File: src/rtl/tetris_input_pkg.sv
// -----------------------------------------------------------------------------
// tetris_input_pkg
// Shared types and constants for the Tetris input scheduler:
//   cmd_t        - command codes presented to the game logic
//   BTN_*        - bit positions of each button in the debounced level vector
//   REPEAT_MASK  - buttons that auto-repeat while held (left, right, soft drop)
//   PRIO_ORDER   - arbitration order, highest priority in the top 3-bit slice
//   pick_winner  - returns the index of the highest-priority pending button
//   btn_to_cmd   - maps a button index to its command code
// -----------------------------------------------------------------------------
package tetris_input_pkg;

  typedef enum logic [2:0] {
    CMD_NONE   = 3'd0,
    CMD_LEFT   = 3'd1,
    CMD_RIGHT  = 3'd2,
    CMD_ROTATE = 3'd3,
    CMD_SOFT   = 3'd4,
    CMD_HARD   = 3'd5
  } cmd_t;

  typedef enum logic [1:0] {
    REP_IDLE = 2'd0,
    REP_DAS  = 2'd1,
    REP_ARR  = 2'd2
  } rep_state_t;

  typedef enum logic {
    OUT_EMPTY = 1'b0,
    OUT_FULL  = 1'b1
  } out_state_t;

  localparam int unsigned NUM_BTN    = 5;
  localparam int unsigned BTN_LEFT   = 0;
  localparam int unsigned BTN_RIGHT  = 1;
  localparam int unsigned BTN_ROTATE = 2;
  localparam int unsigned BTN_SOFT   = 3;
  localparam int unsigned BTN_HARD   = 4;

  localparam logic [4:0] REPEAT_MASK = 5'b01011;

  // hard > rotate > left > right > soft (most significant slice wins)
  localparam logic [14:0] PRIO_ORDER = {3'(BTN_HARD), 3'(BTN_ROTATE), 3'(BTN_LEFT),
                                        3'(BTN_RIGHT), 3'(BTN_SOFT)};

  // Walk from lowest to highest priority so the last hit is the winner.
  function automatic logic [2:0] pick_winner(input logic [4:0] pend);
    logic [2:0] idx;
    logic [2:0] win;
    win = 3'd0;
    for (int k = 0; k < 5; k++) begin
      idx = PRIO_ORDER[3*k +: 3];
      if (pend[idx]) begin
        win = idx;
      end else begin
        win = win;
      end
    end
    return win;
  endfunction

  function automatic cmd_t btn_to_cmd(input logic [2:0] idx);
    return cmd_t'(idx + 3'd1);
  endfunction

endpackage

File: src/rtl/tetris_input_scheduler_tick_gen.sv
// -----------------------------------------------------------------------------
// tick_gen
// Free-running divider producing a one-cycle tick every CLK_HZ/TICK_HZ clocks,
// counted from the end of reset (same counter pattern as the debouncers).
// Ports:
//   clk   in  system clock
//   reset in  synchronous, active-high
//   tick  out one-cycle pulse per timebase period
// -----------------------------------------------------------------------------
module tick_gen #(
  parameter int unsigned CLK_HZ  = 100_000_000,
  parameter int unsigned TICK_HZ = 100
) (
  input  logic clk,
  input  logic reset,
  output logic tick
);

  localparam int unsigned DIV = CLK_HZ / TICK_HZ;
  localparam int unsigned CW  = (DIV > 1) ? $clog2(DIV) : 1;

  logic [CW-1:0] cnt_q;
  logic [CW-1:0] cnt_d;

  always_ff @(posedge clk) begin
    if (reset) begin
      cnt_q <= '0;
    end else begin
      cnt_q <= cnt_d;
    end
  end

  always_comb begin
    if (cnt_q == CW'(DIV - 1)) begin
      cnt_d = '0;
    end else begin
      cnt_d = cnt_q + CW'(1);
    end
  end

  assign tick = (cnt_q == CW'(DIV - 1));

endmodule

File: src/rtl/tetris_input_scheduler.sv
// -----------------------------------------------------------------------------
// tetris_input_scheduler
// Turns five debounced button levels into single game commands on a
// valid/ready handshake. Presses are edge-detected into one pending bit per
// button; left/right/soft additionally auto-repeat while held when the
// AUTO_REPEAT_EN macro is defined (otherwise each press yields one command).
// A fixed-priority arbiter feeds a one-entry output register.
// Ports:
//   clk       in  system clock
//   reset     in  synchronous, active-high
//   btn_db    in  [0] left [1] right [2] rotate [3] soft drop [4] hard drop
//   cmd_valid out a command is offered
//   cmd       out command code (0 none .. 5 hard)
//   cmd_ready in  game logic accepts the command
// -----------------------------------------------------------------------------
module tetris_input_scheduler
  import tetris_input_pkg::*;
#(
  parameter int unsigned CLK_HZ    = 100_000_000,
  parameter int unsigned TICK_HZ   = 100,
  parameter int unsigned DAS_TICKS = 17,
  parameter int unsigned ARR_TICKS = 5
) (
  input  logic       clk,
  input  logic       reset,
  input  logic [4:0] btn_db,
  output logic       cmd_valid,
  output logic [2:0] cmd,
  input  logic       cmd_ready
);

  logic [4:0] btn_q;
  logic [4:0] pend_q, pend_d;
  out_state_t out_state_q, out_state_d;
  cmd_t       cmd_q, cmd_d;

  logic [4:0] rise_s;
  logic [4:0] rep_set_s;
  logic [4:0] clr_s;
  logic       load_s;
  logic [2:0] win_s;

  // btn_q resets to all ones so a button held through reset is not a press
  assign rise_s = btn_db & ~btn_q;

  always_ff @(posedge clk) begin
    if (reset) begin
      btn_q  <= 5'b11111;
      pend_q <= 5'b00000;
    end else begin
      btn_q  <= btn_db;
      pend_q <= pend_d;
    end
  end

  // a set in the same cycle as the clear keeps the bit pending
  always_comb begin
    win_s  = pick_winner(pend_q);
    pend_d = (pend_q & ~clr_s) | (rise_s | rep_set_s);
  end

  // ---------------------------------------------------------------- output FSM
  always_ff @(posedge clk) begin
    if (reset) begin
      out_state_q <= OUT_EMPTY;
      cmd_q       <= CMD_NONE;
    end else begin
      out_state_q <= out_state_d;
      cmd_q       <= cmd_d;
    end
  end

  always_comb begin
    out_state_d = out_state_q;
    load_s      = 1'b0;
    case (out_state_q)
      OUT_EMPTY: begin
        if (|pend_q) begin
          out_state_d = OUT_FULL;
          load_s      = 1'b1;
        end else begin
          out_state_d = OUT_EMPTY;
        end
      end
      OUT_FULL: begin
        // back-to-back reload on the accepting cycle when more is pending
        if (cmd_ready && (|pend_q)) begin
          load_s = 1'b1;
        end else if (cmd_ready) begin
          out_state_d = OUT_EMPTY;
        end else begin
          out_state_d = OUT_FULL;
        end
      end
      default: begin
        out_state_d = OUT_EMPTY;
      end
    endcase
  end

  always_comb begin
    if (load_s) begin
      cmd_d = btn_to_cmd(win_s);
      clr_s = 5'b00001 << win_s;
    end else if (out_state_d == OUT_EMPTY) begin
      cmd_d = CMD_NONE;
      clr_s = 5'b00000;
    end else begin
      cmd_d = cmd_q;
      clr_s = 5'b00000;
    end
  end

  assign cmd_valid = (out_state_q == OUT_FULL);
  assign cmd       = cmd_q;

  // -------------------------------------------------------------- auto repeat
`ifdef AUTO_REPEAT_EN
  localparam int unsigned MAX_T = (DAS_TICKS > ARR_TICKS) ? DAS_TICKS : ARR_TICKS;
  localparam int unsigned CNT_W = $clog2(MAX_T + 1);

  logic tick_s;

  tick_gen #(
    .CLK_HZ (CLK_HZ),
    .TICK_HZ(TICK_HZ)
  ) u_tick_gen (
    .clk  (clk),
    .reset(reset),
    .tick (tick_s)
  );

  for (genvar i = 0; i < 5; i++) begin : g_rep
    if (REPEAT_MASK[i]) begin : g_fsm
      rep_state_t       state_q, state_d;
      logic [CNT_W-1:0] cnt_q, cnt_d;
      logic             rep_s;

      always_ff @(posedge clk) begin
        if (reset) begin
          state_q <= REP_IDLE;
          cnt_q   <= '0;
        end else begin
          state_q <= state_d;
          cnt_q   <= cnt_d;
        end
      end

      // release overrides everything and returns to IDLE
      always_comb begin
        state_d = state_q;
        cnt_d   = cnt_q;
        if (!btn_db[i]) begin
          state_d = REP_IDLE;
          cnt_d   = '0;
        end else begin
          case (state_q)
            REP_IDLE: begin
              if (rise_s[i]) begin
                state_d = REP_DAS;
                cnt_d   = CNT_W'(DAS_TICKS);
              end else begin
                state_d = REP_IDLE;
              end
            end
            REP_DAS, REP_ARR: begin
              if (tick_s && (cnt_q == CNT_W'(1))) begin
                state_d = REP_ARR;
                cnt_d   = CNT_W'(ARR_TICKS);
              end else if (tick_s) begin
                cnt_d = cnt_q - CNT_W'(1);
              end else begin
                cnt_d = cnt_q;
              end
            end
            default: begin
              state_d = REP_IDLE;
              cnt_d   = '0;
            end
          endcase
        end
      end

      always_comb begin
        rep_s = btn_db[i] && tick_s && (state_q != REP_IDLE) && (cnt_q == CNT_W'(1));
      end

      assign rep_set_s[i] = rep_s;
    end else begin : g_none
      assign rep_set_s[i] = 1'b0;
    end
  end
`else
  logic unused_cfg_s;

  assign rep_set_s    = 5'b00000;
  assign unused_cfg_s = ^{CLK_HZ, TICK_HZ, DAS_TICKS, ARR_TICKS};
`endif

endmodule

File: config.mk
export PLATFORM = ihp-sg13g2
export DESIGN_NAME = tetris_input_scheduler
export DESIGN_NICKNAME = d
export VERILOG_FILES = /design/src/rtl/tetris_input_pkg.sv /design/src/rtl/tetris_input_scheduler_tick_gen.sv /design/src/rtl/tetris_input_scheduler.sv
export SDC_FILE = /design/constraint.sdc
export NUM_CORES = 1
export LEC_CHECK = 0
export BUFFER_PORTS_ARGS = -buffer_cell sg13g2_buf_4
export CAP_MARGIN = 20
export CORE_AREA = 25 25 88 91
export CTS_BUF_LIST = sg13g2_buf_4 sg13g2_buf_8
export CTS_CLUSTER_SIZE = 6
export DETAILED_ROUTE_END_ITERATION = 8
export DIE_AREA = 0 0 113 116
export GPL_TIMING_DRIVEN = 1
export PLACE_DENSITY = 0.45
export SLEW_MARGIN = 25
export SYNTH_ARGS = -nofsm -noshare
export SYNTH_HDL_FRONTEND = slang
export SYNTH_SLANG_ARGS = --single-unit
File: constraint.sdc
create_clock -name clk -period 1.8 [get_ports clk]
set_input_delay 0.27 -clock clk [delete_from_list [all_inputs] [get_ports clk]]
set_output_delay 0.27 -clock clk [all_outputs]
set_load 0.005 [all_outputs]
File: ihp-sg13g2_excerpts/config.mk
# Excerpt of ihp-sg13g2/config.mk
# A value set with ?= is a default, which the design's own settings replace.
export DONT_USE_CELLS += \
sg13g2_lgcp_1 \
sg13g2_sighold \
sg13g2_slgcp_1 \
sg13g2_dfrbp_2
export IO_PLACER_V ?= Metal2
export IO_PLACER_H ?= Metal3
export CORE_MARGIN ?= 17.5
export PLACE_DENSITY ?= 0.65
export MIN_ROUTING_LAYER    ?= Metal2
export MAX_ROUTING_LAYER    ?= Metal5
File: ihp-sg13g2_excerpts/tech.lef
# Excerpt of ihp-sg13g2/lef/sg13g2_tech.lef
LAYER Metal1
  TYPE ROUTING ;
  DIRECTION HORIZONTAL ;
  PITCH 0.42 ;
  WIDTH 0.16 ;
END Metal1
LAYER Metal2
  TYPE ROUTING ;
  DIRECTION VERTICAL ;
  PITCH 0.48 ;
  WIDTH 0.20 ;
END Metal2
LAYER Metal3
  TYPE ROUTING ;
  DIRECTION HORIZONTAL ;
  PITCH 0.42 ;
  WIDTH 0.20 ;
END Metal3
LAYER Metal4
  TYPE ROUTING ;
  DIRECTION VERTICAL ;
  PITCH 0.48 ;
  WIDTH 0.20 ;
END Metal4
LAYER Metal5
  TYPE ROUTING ;
  DIRECTION HORIZONTAL ;
  PITCH 0.42 ;
  WIDTH 0.20 ;
END Metal5
# Excerpt of ihp-sg13g2/lef/sg13g2_stdcell.lef
SITE CoreSite
  CLASS CORE ;
  SIZE 0.48 BY 3.78 ;
END CoreSite
File: ihp-sg13g2_excerpts/setRC.tcl
# Excerpt of ihp-sg13g2/setRC.tcl
# kohm/um and pF/um, for estimates until the routed wires are extracted.
set_layer_rc -layer Metal2 -resistance 2.53519E-03 -capacitance 1.69121E-04
set_layer_rc -layer Metal3 -resistance 1.54329E-03 -capacitance 1.82832E-04
set_layer_rc -layer Metal4 -resistance 6.31424E-04 -capacitance 1.66454E-04
set_layer_rc -layer Metal5 -resistance 6.84051E-04 -capacitance 8.57431E-05
set_wire_rc -signal -resistance 2.07259E-03 -capacitance 1.73072E-04
set_wire_rc -clock -resistance 2.48603E-03 -capacitance 1.44812E-04
File: ihp-sg13g2_excerpts/cells.lib
/* Excerpt of the cell library that the flow read, with its values unchanged. Cells: for some kinds
   of gate, the type with the most total area after synthesis of the first run. Some cells of the
   worst setup path after synthesis of the first run are included. Some of that path's arcs have
   their delay table, in full. Other cells, attributes and tables are omitted. */
/* ihp-sg13g2/lib/sg13g2_stdcell_typ_1p20V_25C.lib */
library (sg13g2_stdcell_typ_1p20V_25C) {
  delay_model : table_lookup;
  capacitive_load_unit (1,pf);
  leakage_power_unit : "1pW";
  time_unit : "1ns";
  voltage_unit : "1V";
  nom_temperature : 25;
  nom_voltage : 1.2;
  operating_conditions (sg13g2_stdcell_typ_1p20V_25C) {
    process : 1;
    temperature : 25;
    voltage : 1.2;
  }
  lu_table_template (TIMING_DELAY_7x7ds1) {
    variable_1 : input_net_transition;
    variable_2 : total_output_net_capacitance;
  }
  cell (sg13g2_dfrbpq_1) {
    area : 48.9888;
    cell_leakage_power : 510.516;
    pin (Q) {
      direction : "output";
      function : "IQ";
      max_capacitance : 0.3;
    }
    pin (CLK) {
      direction : "input";
      capacitance : 0.00276968;
    }
    pin (D) {
      direction : "input";
      capacitance : 0.00141962;
    }
    pin (RESET_B) {
      direction : "input";
      capacitance : 0.00508666;
    }
    ff (IQ,IQN) {
      clear : "RESET_B'";
      clocked_on : "CLK";
      next_state : "D";
    }
  }
  cell (sg13g2_nor2_1) {
    area : 7.2576;
    cell_leakage_power : 82.9235;
    pin (Y) {
      direction : "output";
      function : "!(A+B)";
      max_capacitance : 0.3;
    }
    pin (A) {
      direction : "input";
      capacitance : 0.00304068;
    }
    pin (B) {
      direction : "input";
      capacitance : 0.00291906;
    }
  }
  cell (sg13g2_nor2b_2) {
    area : 12.7008;
    pin (Y) {
      direction : "output";
      function : "!(A+!B_N)";
      max_capacitance : 0.6;
      timing () {
        related_pin : "A";
        timing_sense : negative_unate;
        timing_type : combinational;
        cell_fall (TIMING_DELAY_7x7ds1) {
          index_1 ("0.0186, 0.0966, 0.174, 0.3294, 0.6408, 1.263, 2.5074");
          index_2 ("0.001, 0.0468, 0.078, 0.1296, 0.216, 0.36, 0.6");
          values ( \
            "0.0200522, 0.0762119, 0.112291, 0.171912, 0.271965, 0.438044, 0.715133", \
            "0.0392955, 0.122412, 0.161426, 0.222074, 0.321781, 0.488043, 0.765435", \
            "0.0494213, 0.157155, 0.202748, 0.268606, 0.370846, 0.537196, 0.814311", \
            "0.06187, 0.209249, 0.267419, 0.347226, 0.46118, 0.633665, 0.911071", \
            "0.0779327, 0.285803, 0.365152, 0.469308, 0.611523, 0.81034, 1.10478", \
            "0.0969394, 0.391791, 0.504998, 0.648573, 0.839886, 1.09313, 1.44283", \
            "0.116019, 0.526807, 0.692118, 0.90115, 1.1668, 1.51546, 1.96978" \
          );
        }
      }
    }
    pin (A) {
      direction : "input";
      capacitance : 0.00567165;
    }
    pin (B_N) {
      direction : "input";
      capacitance : 0.00268047;
    }
  }
  cell (sg13g2_or2_1) {
    area : 9.072;
    cell_leakage_power : 114.895;
    pin (X) {
      direction : "output";
      function : "(A+B)";
      max_capacitance : 0.3;
    }
    pin (A) {
      direction : "input";
      capacitance : 0.00246875;
    }
    pin (B) {
      direction : "input";
      capacitance : 0.00229712;
    }
  }
  cell (sg13g2_or4_1) {
    area : 14.5152;
    pin (X) {
      direction : "output";
      function : "(A+B+C+D)";
      max_capacitance : 0.3;
      timing () {
        related_pin : "D";
        timing_sense : positive_unate;
        timing_type : combinational;
        cell_fall (TIMING_DELAY_7x7ds1) {
          index_1 ("0.0186, 0.0966, 0.174, 0.3294, 0.6408, 1.263, 2.5074");
          index_2 ("0.001, 0.0234, 0.039, 0.0648, 0.108, 0.18, 0.3");
          values ( \
            "0.140717, 0.227439, 0.269335, 0.331066, 0.429531, 0.590212, 0.856676", \
            "0.166576, 0.253652, 0.295168, 0.357419, 0.455544, 0.61642, 0.883114", \
            "0.190548, 0.278023, 0.319844, 0.382225, 0.48088, 0.641735, 0.908405", \
            "0.228767, 0.317814, 0.359922, 0.422907, 0.522306, 0.683671, 0.950641", \
            "0.28448, 0.377771, 0.420189, 0.482628, 0.582711, 0.744735, 1.0125", \
            "0.356484, 0.462667, 0.506908, 0.571073, 0.669032, 0.830473, 1.09893", \
            "0.458188, 0.582065, 0.629707, 0.696459, 0.79715, 0.960207, 1.22607" \
          );
        }
      }
    }
    pin (A) {
      direction : "input";
      capacitance : 0.00258785;
    }
    pin (B) {
      direction : "input";
      capacitance : 0.00249715;
    }
    pin (C) {
      direction : "input";
      capacitance : 0.00246439;
    }
    pin (D) {
      direction : "input";
      capacitance : 0.00238229;
    }
  }
}
# Use of the excerpt's cells after synthesis of the first run
synth_cells_by_type:
  columns: ["cell_type", "n", "area_um2"]
  rows:
  - ["dfrbpq_1", 14, 685.8]
  - ["or2_1", 5, 45.4]
  - ["nor2_1", 6, 43.5]
  - ["or4_1", 1, 14.5]
  - ["nor2b_2", 1, 12.7]
  - ["other types (13)", 26, 233.9]
  - ["all cells", 53, 1035.9]

# Worst setup path after synthesis of the first run, arc by arc
# OpenSTA, ideal clock, no wires.
synth_launch:
  path_type: "input -> register"
  port_arrival_ns: 0.2700
synth_arcs:
  columns: ["cell_type", "pins", "edge_in_out", "input_slew_ns", "load_cap_pF", "cell_delay_ns", "t_out_ns"]
  rows:
  - ["nor2b_2", "A->Y", "rise->fall", 0.0000, 0.0190, 0.0350, 0.3050]
  - ["or4_1", "D->X", "fall->fall", 0.0471, 0.0089, 0.1807, 0.4857]
  - ["o21ai_1", "A2->Y", "fall->rise", 0.0608, 0.0033, 0.0910, 0.5767]
  - ["o21ai_1", "B1->Y", "rise->fall", 0.0752, 0.0014, 0.0477, 0.6244]
synth_capture:
  arrival_ns: 0.6244
  t_required_ns: 1.6745
  path_slack_ns: 1.0501

==> results of run 1 <==
## cell type report
class,count,area share [%]
Clock buffer,3,3.248
Inverter,5,2.030
Multi-Input combinational cell,32,23.00
Sequential cell,14,51.15
Tie cell,14,7.578
Timing Repair Buffer,13,12.99
## final timing paths
check / startpoint / to / slack (ns) / depth (start not counted)
min reg2reg: cmd[1]$_SDFFE_PP0P_ / cmd[1]$_SDFFE_PP0P_ / 0.30 / 2
max reg2reg: cmd_valid$_SDFF_PP0_ / pend_q[3]$_SDFF_PP0_ / 1.03 / 4
min: btn_db[0] / pend_q[0]$_SDFF_PP0_ / 0.27 / 3
max: cmd_valid$_SDFF_PP0_ / pend_q[3]$_SDFF_PP0_ / 1.03 / 4
## power by group through the flow
stage	logic [W]	clock network (W)	registers, W
floorplan	0.0000208	0	0.000437
global placement	0.0000422	0	0.000438
detailed placement	0.0000420	0	0.000438
CTS	0.0000422	0.000130	0.000433
global route	0.0000474	0.000142	0.000433
finish	0.0000416	0.000122	0.000433
## sequential cells by signal, summed over array words and instances (netlist names)
name and flops:
pend_q 5, cmd 3, cmd_valid 1, btn_q 5
## worst reg2reg max path: cells and delay by family, from the launching register on
family / cells / stage delay [ns]
and+or+nand+nor: 2 / 0.31
DFF: 1 / 0.19
AOI/OAI and AO/OA: 2 / 0.15
## routing by layer
metal   track usage, %  vias up
Metal1               -      231
Metal2           4.677      140
Metal3           3.191        0
Metal4               0        0
Metal5               0        -
## kinds of logic (layout without fill, tap and decap cells)
family,count (synthesis),count (layout),share of synthesized area (%)
buf+inv,6,21,3.328
other cells,1,14,0.7006
compound gates,11,11,11.20
flops,14,14,66.21
simple gates,21,21,18.57
## through the flow
stage                     hold WS [ns]  instance area [µm²]  util [%]  setup WS [ns]   power, W
final                           0.2697                 1341     33.44          1.031  0.0005969
after global routing            0.2641                 1341     33.44         0.9190  0.0006227
after CTS                       0.2630                 1341     33.44          1.026  0.0006051
after detailed placement        0.2940                 1297     32.35         0.8985  0.0004804
after global placement          0.2998                 1297     32.35         0.9176  0.0004803
after floorplan                 0.2810                 1130         -          1.050  0.0004580
## cell usage in the layout, fill, tap and decap left out, drive strengths merged
cell,netlist,final
buf,1,16
a21oi,2,2
a221oi,2,2
dfrbpq,14,14
nand2,1,1
inv,5,5
a22oi,3,3
nand2b,2,2
or4,1,1
tiehi,1,14
or2,6,6
nor2,6,6
nand3b,1,1
nor3,1,1
nor2b,3,3
o21ai,4,4
==> metrics.cfg, run 1 <==
[run_status]
status = finished clean

[placed_design]
portBuffers = 11
dp.cells = 78
place_congestion = 0.4817

[setup_path]
worstSetupPathType = reg2reg
slowest_stage = or4_1
timing.critical_path.mode_cell = o21ai_1
crit_family = simple AND/OR/NAND/NOR gates
crit_arrival_ns = 0.83
critPathCaptureType = flip-flop
cp.buffers_inverters = 0
path_max_fanout = 7
required_ns = 1.86
cpPeakStageDelay_ns = 0.20
cp_cell_sequence = nor2b_2 > or4_1 > o21ai_1 > o21ai_1
startpoint_type = flip-flop

[clock_network]
path_clk_slew_ns = 0.05
numCtsBuffers = 3
cts_tree = built
cts.sinks = 14
cts_root_buffer = buf_4
ctsHoldBuffers = 0
clock_latency_ns = 0.17
cts-resized-gates = 0
clockBufferDepth = 2
htreeDepth = 1
postCtsSetupBuffers = 0

[pwr]
comb_power_share_pct = 7.0
sequentialPowerShare_pct = 72.5
power.switching_w = 0.00008348
vdd_drop_max_mv = 1.329
internal_power_w = 0.0005133
sw_frac_of_total_pct = 13.99
pwr-share-clk_pct = 20.5
power_leakage_nw = 170.4
power_density_nw_per_um2 = 445.2

[global_routing]
antenna_found_initial = 0
grt_max_degree = 8
grt_remaining_overflow = 0
track_usage_pct = 1.933
grt_pass1_vias = 420
grt_pass1_wl_mm = 2.592

[floorplanning]
tap_cells = 0
core_um2 = 4010
start_util_pct = 25.84
fp.dieH_um = 116
dieWidth_um = 113
rows = 17
die_area_um2 = 13110
ios = 12

[routing]
drtPass1Iterations = 2
wl_metal3_um = 679
drc_errors = 0
routed_wl_mm = 1.576
vias_per_cell = 4.580
drtAntennaViolNets = 0
num_vias = 371
wl_per_cell_um = 19.46
wl_metal2_um = 896
drt_iter0_drc = 28
top_layer = Metal3
wl_metal4_um = 0

[sta]
slew_headroom_pct = 94.97
drv_fanout = 0
max_slew.worst_pin.slew_ns = 0.1262
hold_violations = 0
rsz0062_at_grt = false
drv_slew = 0
tns_ns = 0
timing.final.crit_share_pct = 42.73
period_needed_ns = 0.7691
finalClockSkew_ns = 0.001265
max_freq_mhz = 1300
finalSetupViolations = 0

[logic_synthesis]
synthFlopType = dfrbpq_1
syn_avg_cell_area_um2 = 19.55
yosys.area.top_type = dfrbpq_1
netlist_top_cells_area = dfrbpq_1 (66%), or2_1 (4.4%), nor2_1 (4.2%)
netlist_area_um2 = 1036
ys_top_cells_by_count = dfrbpq_1 (14), nor2_1 (6), inv_1 (5), or2_1 (5), o21ai_1 (4)
synth_top_area_share_pct = 66.21
syn_inst = 53
ys_warn_count = 1
ys_types = 18
synth_seq_cells = 14
yosysMostFrequentCell = dfrbpq_1
ys_seq_area_share_pct = 66.21

[cells_and_area]
nets = 91
syn2layout_area_growth_pct = 29.42
multi_input_area_um2 = 308.4
fin_cells = 81
n_fill_cell = 274
layout-drive-gt1-share_pct = 19.75
num_antenna_cells = 0
seq_area_um2 = 685.8

[flow_run]
cap_viol_max_count = 0

[worst_hold_path]
hold_class = in2reg

No activity file was read; power rests on OpenSTA's default activity.
==> run 2, diff against run 1 <==
==> constraint.sdc (replaced) <==
create_clock -name clk -period 0.8 [get_ports clk]
set_input_delay 0.12 -clock clk [delete_from_list [all_inputs] [get_ports clk]]
set_output_delay 0.12 -clock clk [all_outputs]
set_load 0.005 [all_outputs]
==> metrics.cfg, run 2 (synthesis results as in run 1) <==
[floorplanning]
start_util_pct = 25.84  ; unchanged
dieWidth_um = 113  ; unchanged
die_area_um2 = 13110  ; unchanged
tap_cells = 0  ; unchanged
core_um2 = 4010  ; unchanged
rows = 17  ; unchanged
fp.dieH_um = 116  ; unchanged
ios = 12  ; unchanged

[setup_path]
required_ns = 0.86  ; -1.00 ns
crit_arrival_ns = 0.82  ; about the same
startpoint_type = flip-flop
critPathCaptureType = flip-flop
path_max_fanout = 6  ; -1
worstSetupPathType = reg2reg

[sta]
drv_fanout = 0  ; unchanged
slew_headroom_pct = 95.05  ; about the same
max_slew.worst_pin.slew_ns = 0.1240  ; -0.002214 ns
period_needed_ns = 0.7616  ; -0.007493 ns
holdWs_ns = 0.09544  ; -0.1743 ns
drv_slew = 0  ; unchanged
rsz0062_at_grt = true
max_freq_mhz = 1313  ; +0.98%
hold_violations = 0  ; unchanged
finalClockSkew_ns = 0.001099  ; -0.0001661 ns
finalSetupViolations = 0  ; unchanged
timing.final.crit_share_pct = 95.20  ; +52 points

[routing]
drc_errors = 0  ; unchanged
num_vias = 397  ; +7.0%
vias_per_cell = 4.841  ; +5.7%
wl_per_cell_um = 19.50  ; +0.22%
routed_wl_mm = 1.599  ; +1.5%
drtAntennaViolNets = 0  ; unchanged
drtPass1Iterations = 2  ; unchanged
drt_iter0_drc = 17  ; -39%

[global_routing]
grt_max_degree = 8  ; unchanged
grt_pass1_wl_mm = 2.635  ; +1.7%
grt_remaining_overflow = 0  ; unchanged
antenna_found_initial = 0  ; unchanged
grt_pass1_vias = 438  ; +4.3%
track_usage_pct = 1.957  ; +0.023 points

[clock_network]
postCtsSetupBuffers = 0  ; unchanged
cts-resized-gates = 0  ; unchanged
clock_latency_ns = 0.17  ; about the same
htreeDepth = 1  ; unchanged
cts_root_buffer = buf_4
ctsHoldBuffers = 0  ; unchanged
clockBufferDepth = 2  ; unchanged
numCtsBuffers = 3  ; unchanged
cts_tree = built
path_clk_slew_ns = 0.05  ; about the same
cts.sinks = 14  ; unchanged

[pwr]
vdd_drop_max_mv = 5.543  ; +320%
power_density_nw_per_um2 = 1000  ; +120%
power_leakage_nw = 170.1  ; -0.17%
power_w = 0.001349  ; +130%

[placed_design]
portBuffers = 11  ; unchanged
dp.cells = 78  ; unchanged
dp_hpwl_mm = 1.246
place_congestion = 0.4815  ; about the same

[flow_run]
cap_viol_max_count = 0  ; unchanged

[cells_and_area]
layout_common_cells = dfrbpq_1 (14), tiehi (14), buf_4 (14), nor2_1 (6)
layout-drive-gt1-share_pct = 19.51  ; -0.24 points
syn2layout_area_growth_pct = 30.12
nets = 92  ; +1.1%
num_antenna_cells = 0  ; unchanged
fin_cells = 82  ; +1.2%

[run_status]
status = finished clean

[worst_hold_path]
hold_class = in2reg

-- run 2: changes by cell type in the layout (fill, tap and decap cells not counted), sizes merged --
cell  before  now
buf       16   17
-- run 2: power breakdown --
group | total [W] | internal (W) | switching [W]
combinational | 0.0000937 | 0.0000537 | 0.0000399
clock | 0.000282 | 0.000139 | 0.000143
sequential | 0.000973 | 0.000963 | 0.00000995
-- run 2: final timing paths --
path	start	slack, ns	cells past startpoint	end
max	cmd_valid$_SDFF_PP0_	0.04	4	pend_q[3]$_SDFF_PP0_
max reg2reg	cmd_valid$_SDFF_PP0_	0.04	4	pend_q[3]$_SDFF_PP0_
min reg2reg	cmd[1]$_SDFFE_PP0P_	0.30	2	cmd[1]$_SDFFE_PP0P_
min	reset	0.1	2	cmd[1]$_SDFFE_PP0P_
-- run 2: critical path: stages, from the launching register on --
cell      delay (ns)
dfrbpq_1        0.18
nor2b_2         0.10
or4_1           0.20
o21ai_1         0.11
o21ai_1         0.05
-- run 2: area by class of cell --
class,instances,area (µm²)
fillers,272,2662
clock buffers,3,43.55
repair buffers,14,181.4
multi-input cells,32,308.4
tie cells,14,101.6
flip-flops and latches,14,685.8
inverters,5,27.22
-- run 2: per-layer routing --
metal	wire length (µm)	vias to the layer above	global-route usage, %
Metal3	703	6	3.303
Metal4	33	0	0
Metal2	863	156	4.641
Metal1	-	235	-
Metal5	0	-	0
-- run 2: metrics by stage --
stage               instance area, µm²   TNS, ns  utilization [%]  setup WS, ns
floorplan                         1130         0                -       0.09293
global placement                  1297         0            32.35       0.04941
detailed placement                1297         0            32.35       0.03999
CTS                               1341         0            33.44       0.01675
global route                      1348  -0.02542            33.62      -0.02542
finish                            1348         0            33.62       0.03837
==> run 3, diff against run 2 <==
==> constraint.sdc (replaced) <==
create_clock -name clk -period 0.9 [get_ports clk]
set_input_delay 0.135 -clock clk [delete_from_list [all_inputs] [get_ports clk]]
set_output_delay 0.135 -clock clk [all_outputs]
set_load 0.005 [all_outputs]
==> metrics.cfg, run 3 (synthesis results as in run 1) <==
[clock_network]
path_clk_slew_ns = 0.05  ; about the same
ctsHoldBuffers = 0  ; unchanged
htreeDepth = 1  ; unchanged
cts_tree = built
cts_root_buffer = buf_4
postCtsSetupBuffers = 0  ; unchanged
cts-resized-gates = 0  ; unchanged
clockBufferDepth = 2  ; unchanged
clock_latency_ns = 0.18  ; about the same
numCtsBuffers = 3  ; unchanged
cts.sinks = 14  ; unchanged

[floorplanning]
core_um2 = 4010  ; unchanged
ios = 12  ; unchanged
die_area_um2 = 13110  ; unchanged
rows = 17  ; unchanged
fp.dieH_um = 116  ; unchanged
dieWidth_um = 113  ; unchanged
start_util_pct = 25.84  ; unchanged
tap_cells = 0  ; unchanged

[sta]
max_freq_mhz = 1320  ; +0.55%
slew_headroom_pct = 94.86  ; -0.19 points
hold_violations = 0  ; unchanged
layout_setup_ws_ns = 0.1425  ; +0.1042 ns
tns_ns = 0  ; unchanged
period_needed_ns = 0.7575  ; -0.004159 ns
finalSetupViolations = 0  ; unchanged
drv_fanout = 0  ; unchanged
drv_slew = 0  ; unchanged
rsz0062_at_grt = false
finalClockSkew_ns = 0.003383  ; +0.002285 ns
max_slew.worst_pin.slew_ns = 0.1288  ; +0.004779 ns
timing.final.crit_share_pct = 84.16  ; -11 points

[routing]
wl_metal4_um = 14  ; -58%
routed_wl_mm = 1.529  ; -4.4%
drc_errors = 0  ; unchanged
drtPass1Iterations = 2  ; unchanged
drtAntennaViolNets = 0  ; unchanged
vias_per_cell = 4.813  ; -0.60%
wl_metal2_um = 790  ; -8.5%
wl_metal3_um = 725  ; +3.1%
top_layer = Metal4
wl_per_cell_um = 19.11  ; -2.0%
num_vias = 385  ; -3.0%
drt_iter0_drc = 18  ; +1

[placed_design]
place_congestion = 0.4816  ; about the same
placed_cell_area_um2 = 1297  ; unchanged
pre_cts_ws_ns = 0.1553  ; +0.1153 ns
portBuffers = 11  ; unchanged

[cells_and_area]
nets = 90  ; -2.2%
postLayoutCellArea_um2 = 1341  ; -0.54%
syn2layout_area_growth_pct = 29.42
layout-drive-gt1-share_pct = 21.25  ; +1.7 points
layout_commonest_cell = buf_4
num_antenna_cells = 0  ; unchanged
layout_common_cells = buf_4 (15), dfrbpq_1 (14), tiehi (14), nor2_1 (6)

[global_routing]
grt_max_degree = 9  ; +1
antenna_found_initial = 0  ; unchanged
track_usage_pct = 1.840  ; -0.12 points
grt_pass1_wl_mm = 2.404  ; -8.8%
grt_remaining_overflow = 0  ; unchanged
grt_pass1_vias = 417  ; -4.8%

[setup_path]
worstRegToRegCells = 4  ; unchanged
startpoint_type = flip-flop
required_ns = 0.96  ; +0.10 ns
crit_arrival_ns = 0.82  ; about the same
rrSetupSlack_ns = 0.14  ; +0.10 ns
worstSetupPathType = reg2reg
reg2reg_to = pend_q[3]$_SDFF_PP0_
path_max_fanout = 7  ; +1
critPathCaptureType = flip-flop
rr_startpoint = cmd_valid$_SDFF_PP0_

[pwr]
power_density_nw_per_um2 = 891.6  ; -11%
power_leakage_nw = 172.5  ; +1.4%
vdd_drop_max_mv = 6.748  ; +22%

[worst_hold_path]
hp-start = reset
holdPathEnd = pend_q[1]$_SDFF_PP0_
hold_class = in2reg
holdPathStages = 2  ; unchanged

[flow_run]
cap_viol_max_count = 0  ; unchanged

[run_status]
status = finished clean

[run 3: cell count changes in the layout (fill, tap and decap cells not counted)]
cell and delta:
buf_1 -3, buf_4 +1
[run 3: worst max path at each step]
stage	startpoint	endpoint	slack, ns	cells after the start
2_1_floorplan	cmd_valid$_SDFF_PP0_	pend_q[3]$_SDFF_PP0_	0.19	4
3_3_place_gp	cmd_valid$_SDFF_PP0_	pend_q[3]$_SDFF_PP0_	0.16	4
3_5_place_dp	cmd_valid$_SDFF_PP0_	pend_q[3]$_SDFF_PP0_	0.16	4
4_1_cts	cmd_valid$_SDFF_PP0_	pend_q[3]$_SDFF_PP0_	0.14	4
5_1_grt	cmd_valid$_SDFF_PP0_	pend_q[1]$_SDFF_PP0_	0.06	4
6_report	cmd_valid$_SDFF_PP0_	pend_q[3]$_SDFF_PP0_	0.14	4
[run 3: layer usage]
| layer | track usage, % | vias to the layer above |
|---|---|---|
| Metal4 | 0 | 0 |
| Metal5 | 0 | - |
| Metal1 | - | 230 |
| Metal2 | 4.430 | 153 |
| Metal3 | 3.052 | 2 |
[run 3: stage by stage]
step | hold WS, ns | cells | total power [W] | utilization, %
6_report | 0.1208 | 80 | 0.001196 | 33.44
5_1_grt | 0.1293 | 80 | 0.001240 | 33.44
4_1_cts | 0.1172 | 80 | 0.001212 | 33.44
3_5_place_dp | 0.2958 | 77 | 0.0009606 | 32.35
3_3_place_gp | 0.2886 | 77 | 0.0009604 | 32.35
2_1_floorplan | 0.2402 | 66 | 0.0009161 | -
[run 3: area by class of cell]
type	count	area, µm²
inverter	5	27.22
sequential	14	685.8
fill	266	2669
clock buffer	3	43.55
timing repair buffer	12	174.2
tie	14	101.6
multi-input combinational	32	308.4
[run 3: worst max-delay path: stages (launching register included)]
cell      delay (ns)
dfrbpq_1        0.18
nor2b_2         0.11
or4_1           0.20
o21ai_1         0.10
o21ai_1         0.05
[run 3: report_power, final]
group	switching (W)	total, W	internal (W)
Combinational	0.0000349	0.0000828	0.0000479
Clock	0.000124	0.000247	0.000123
Sequential	0.00000902	0.000865	0.000856
Total	0.000168	0.00120	0.00103
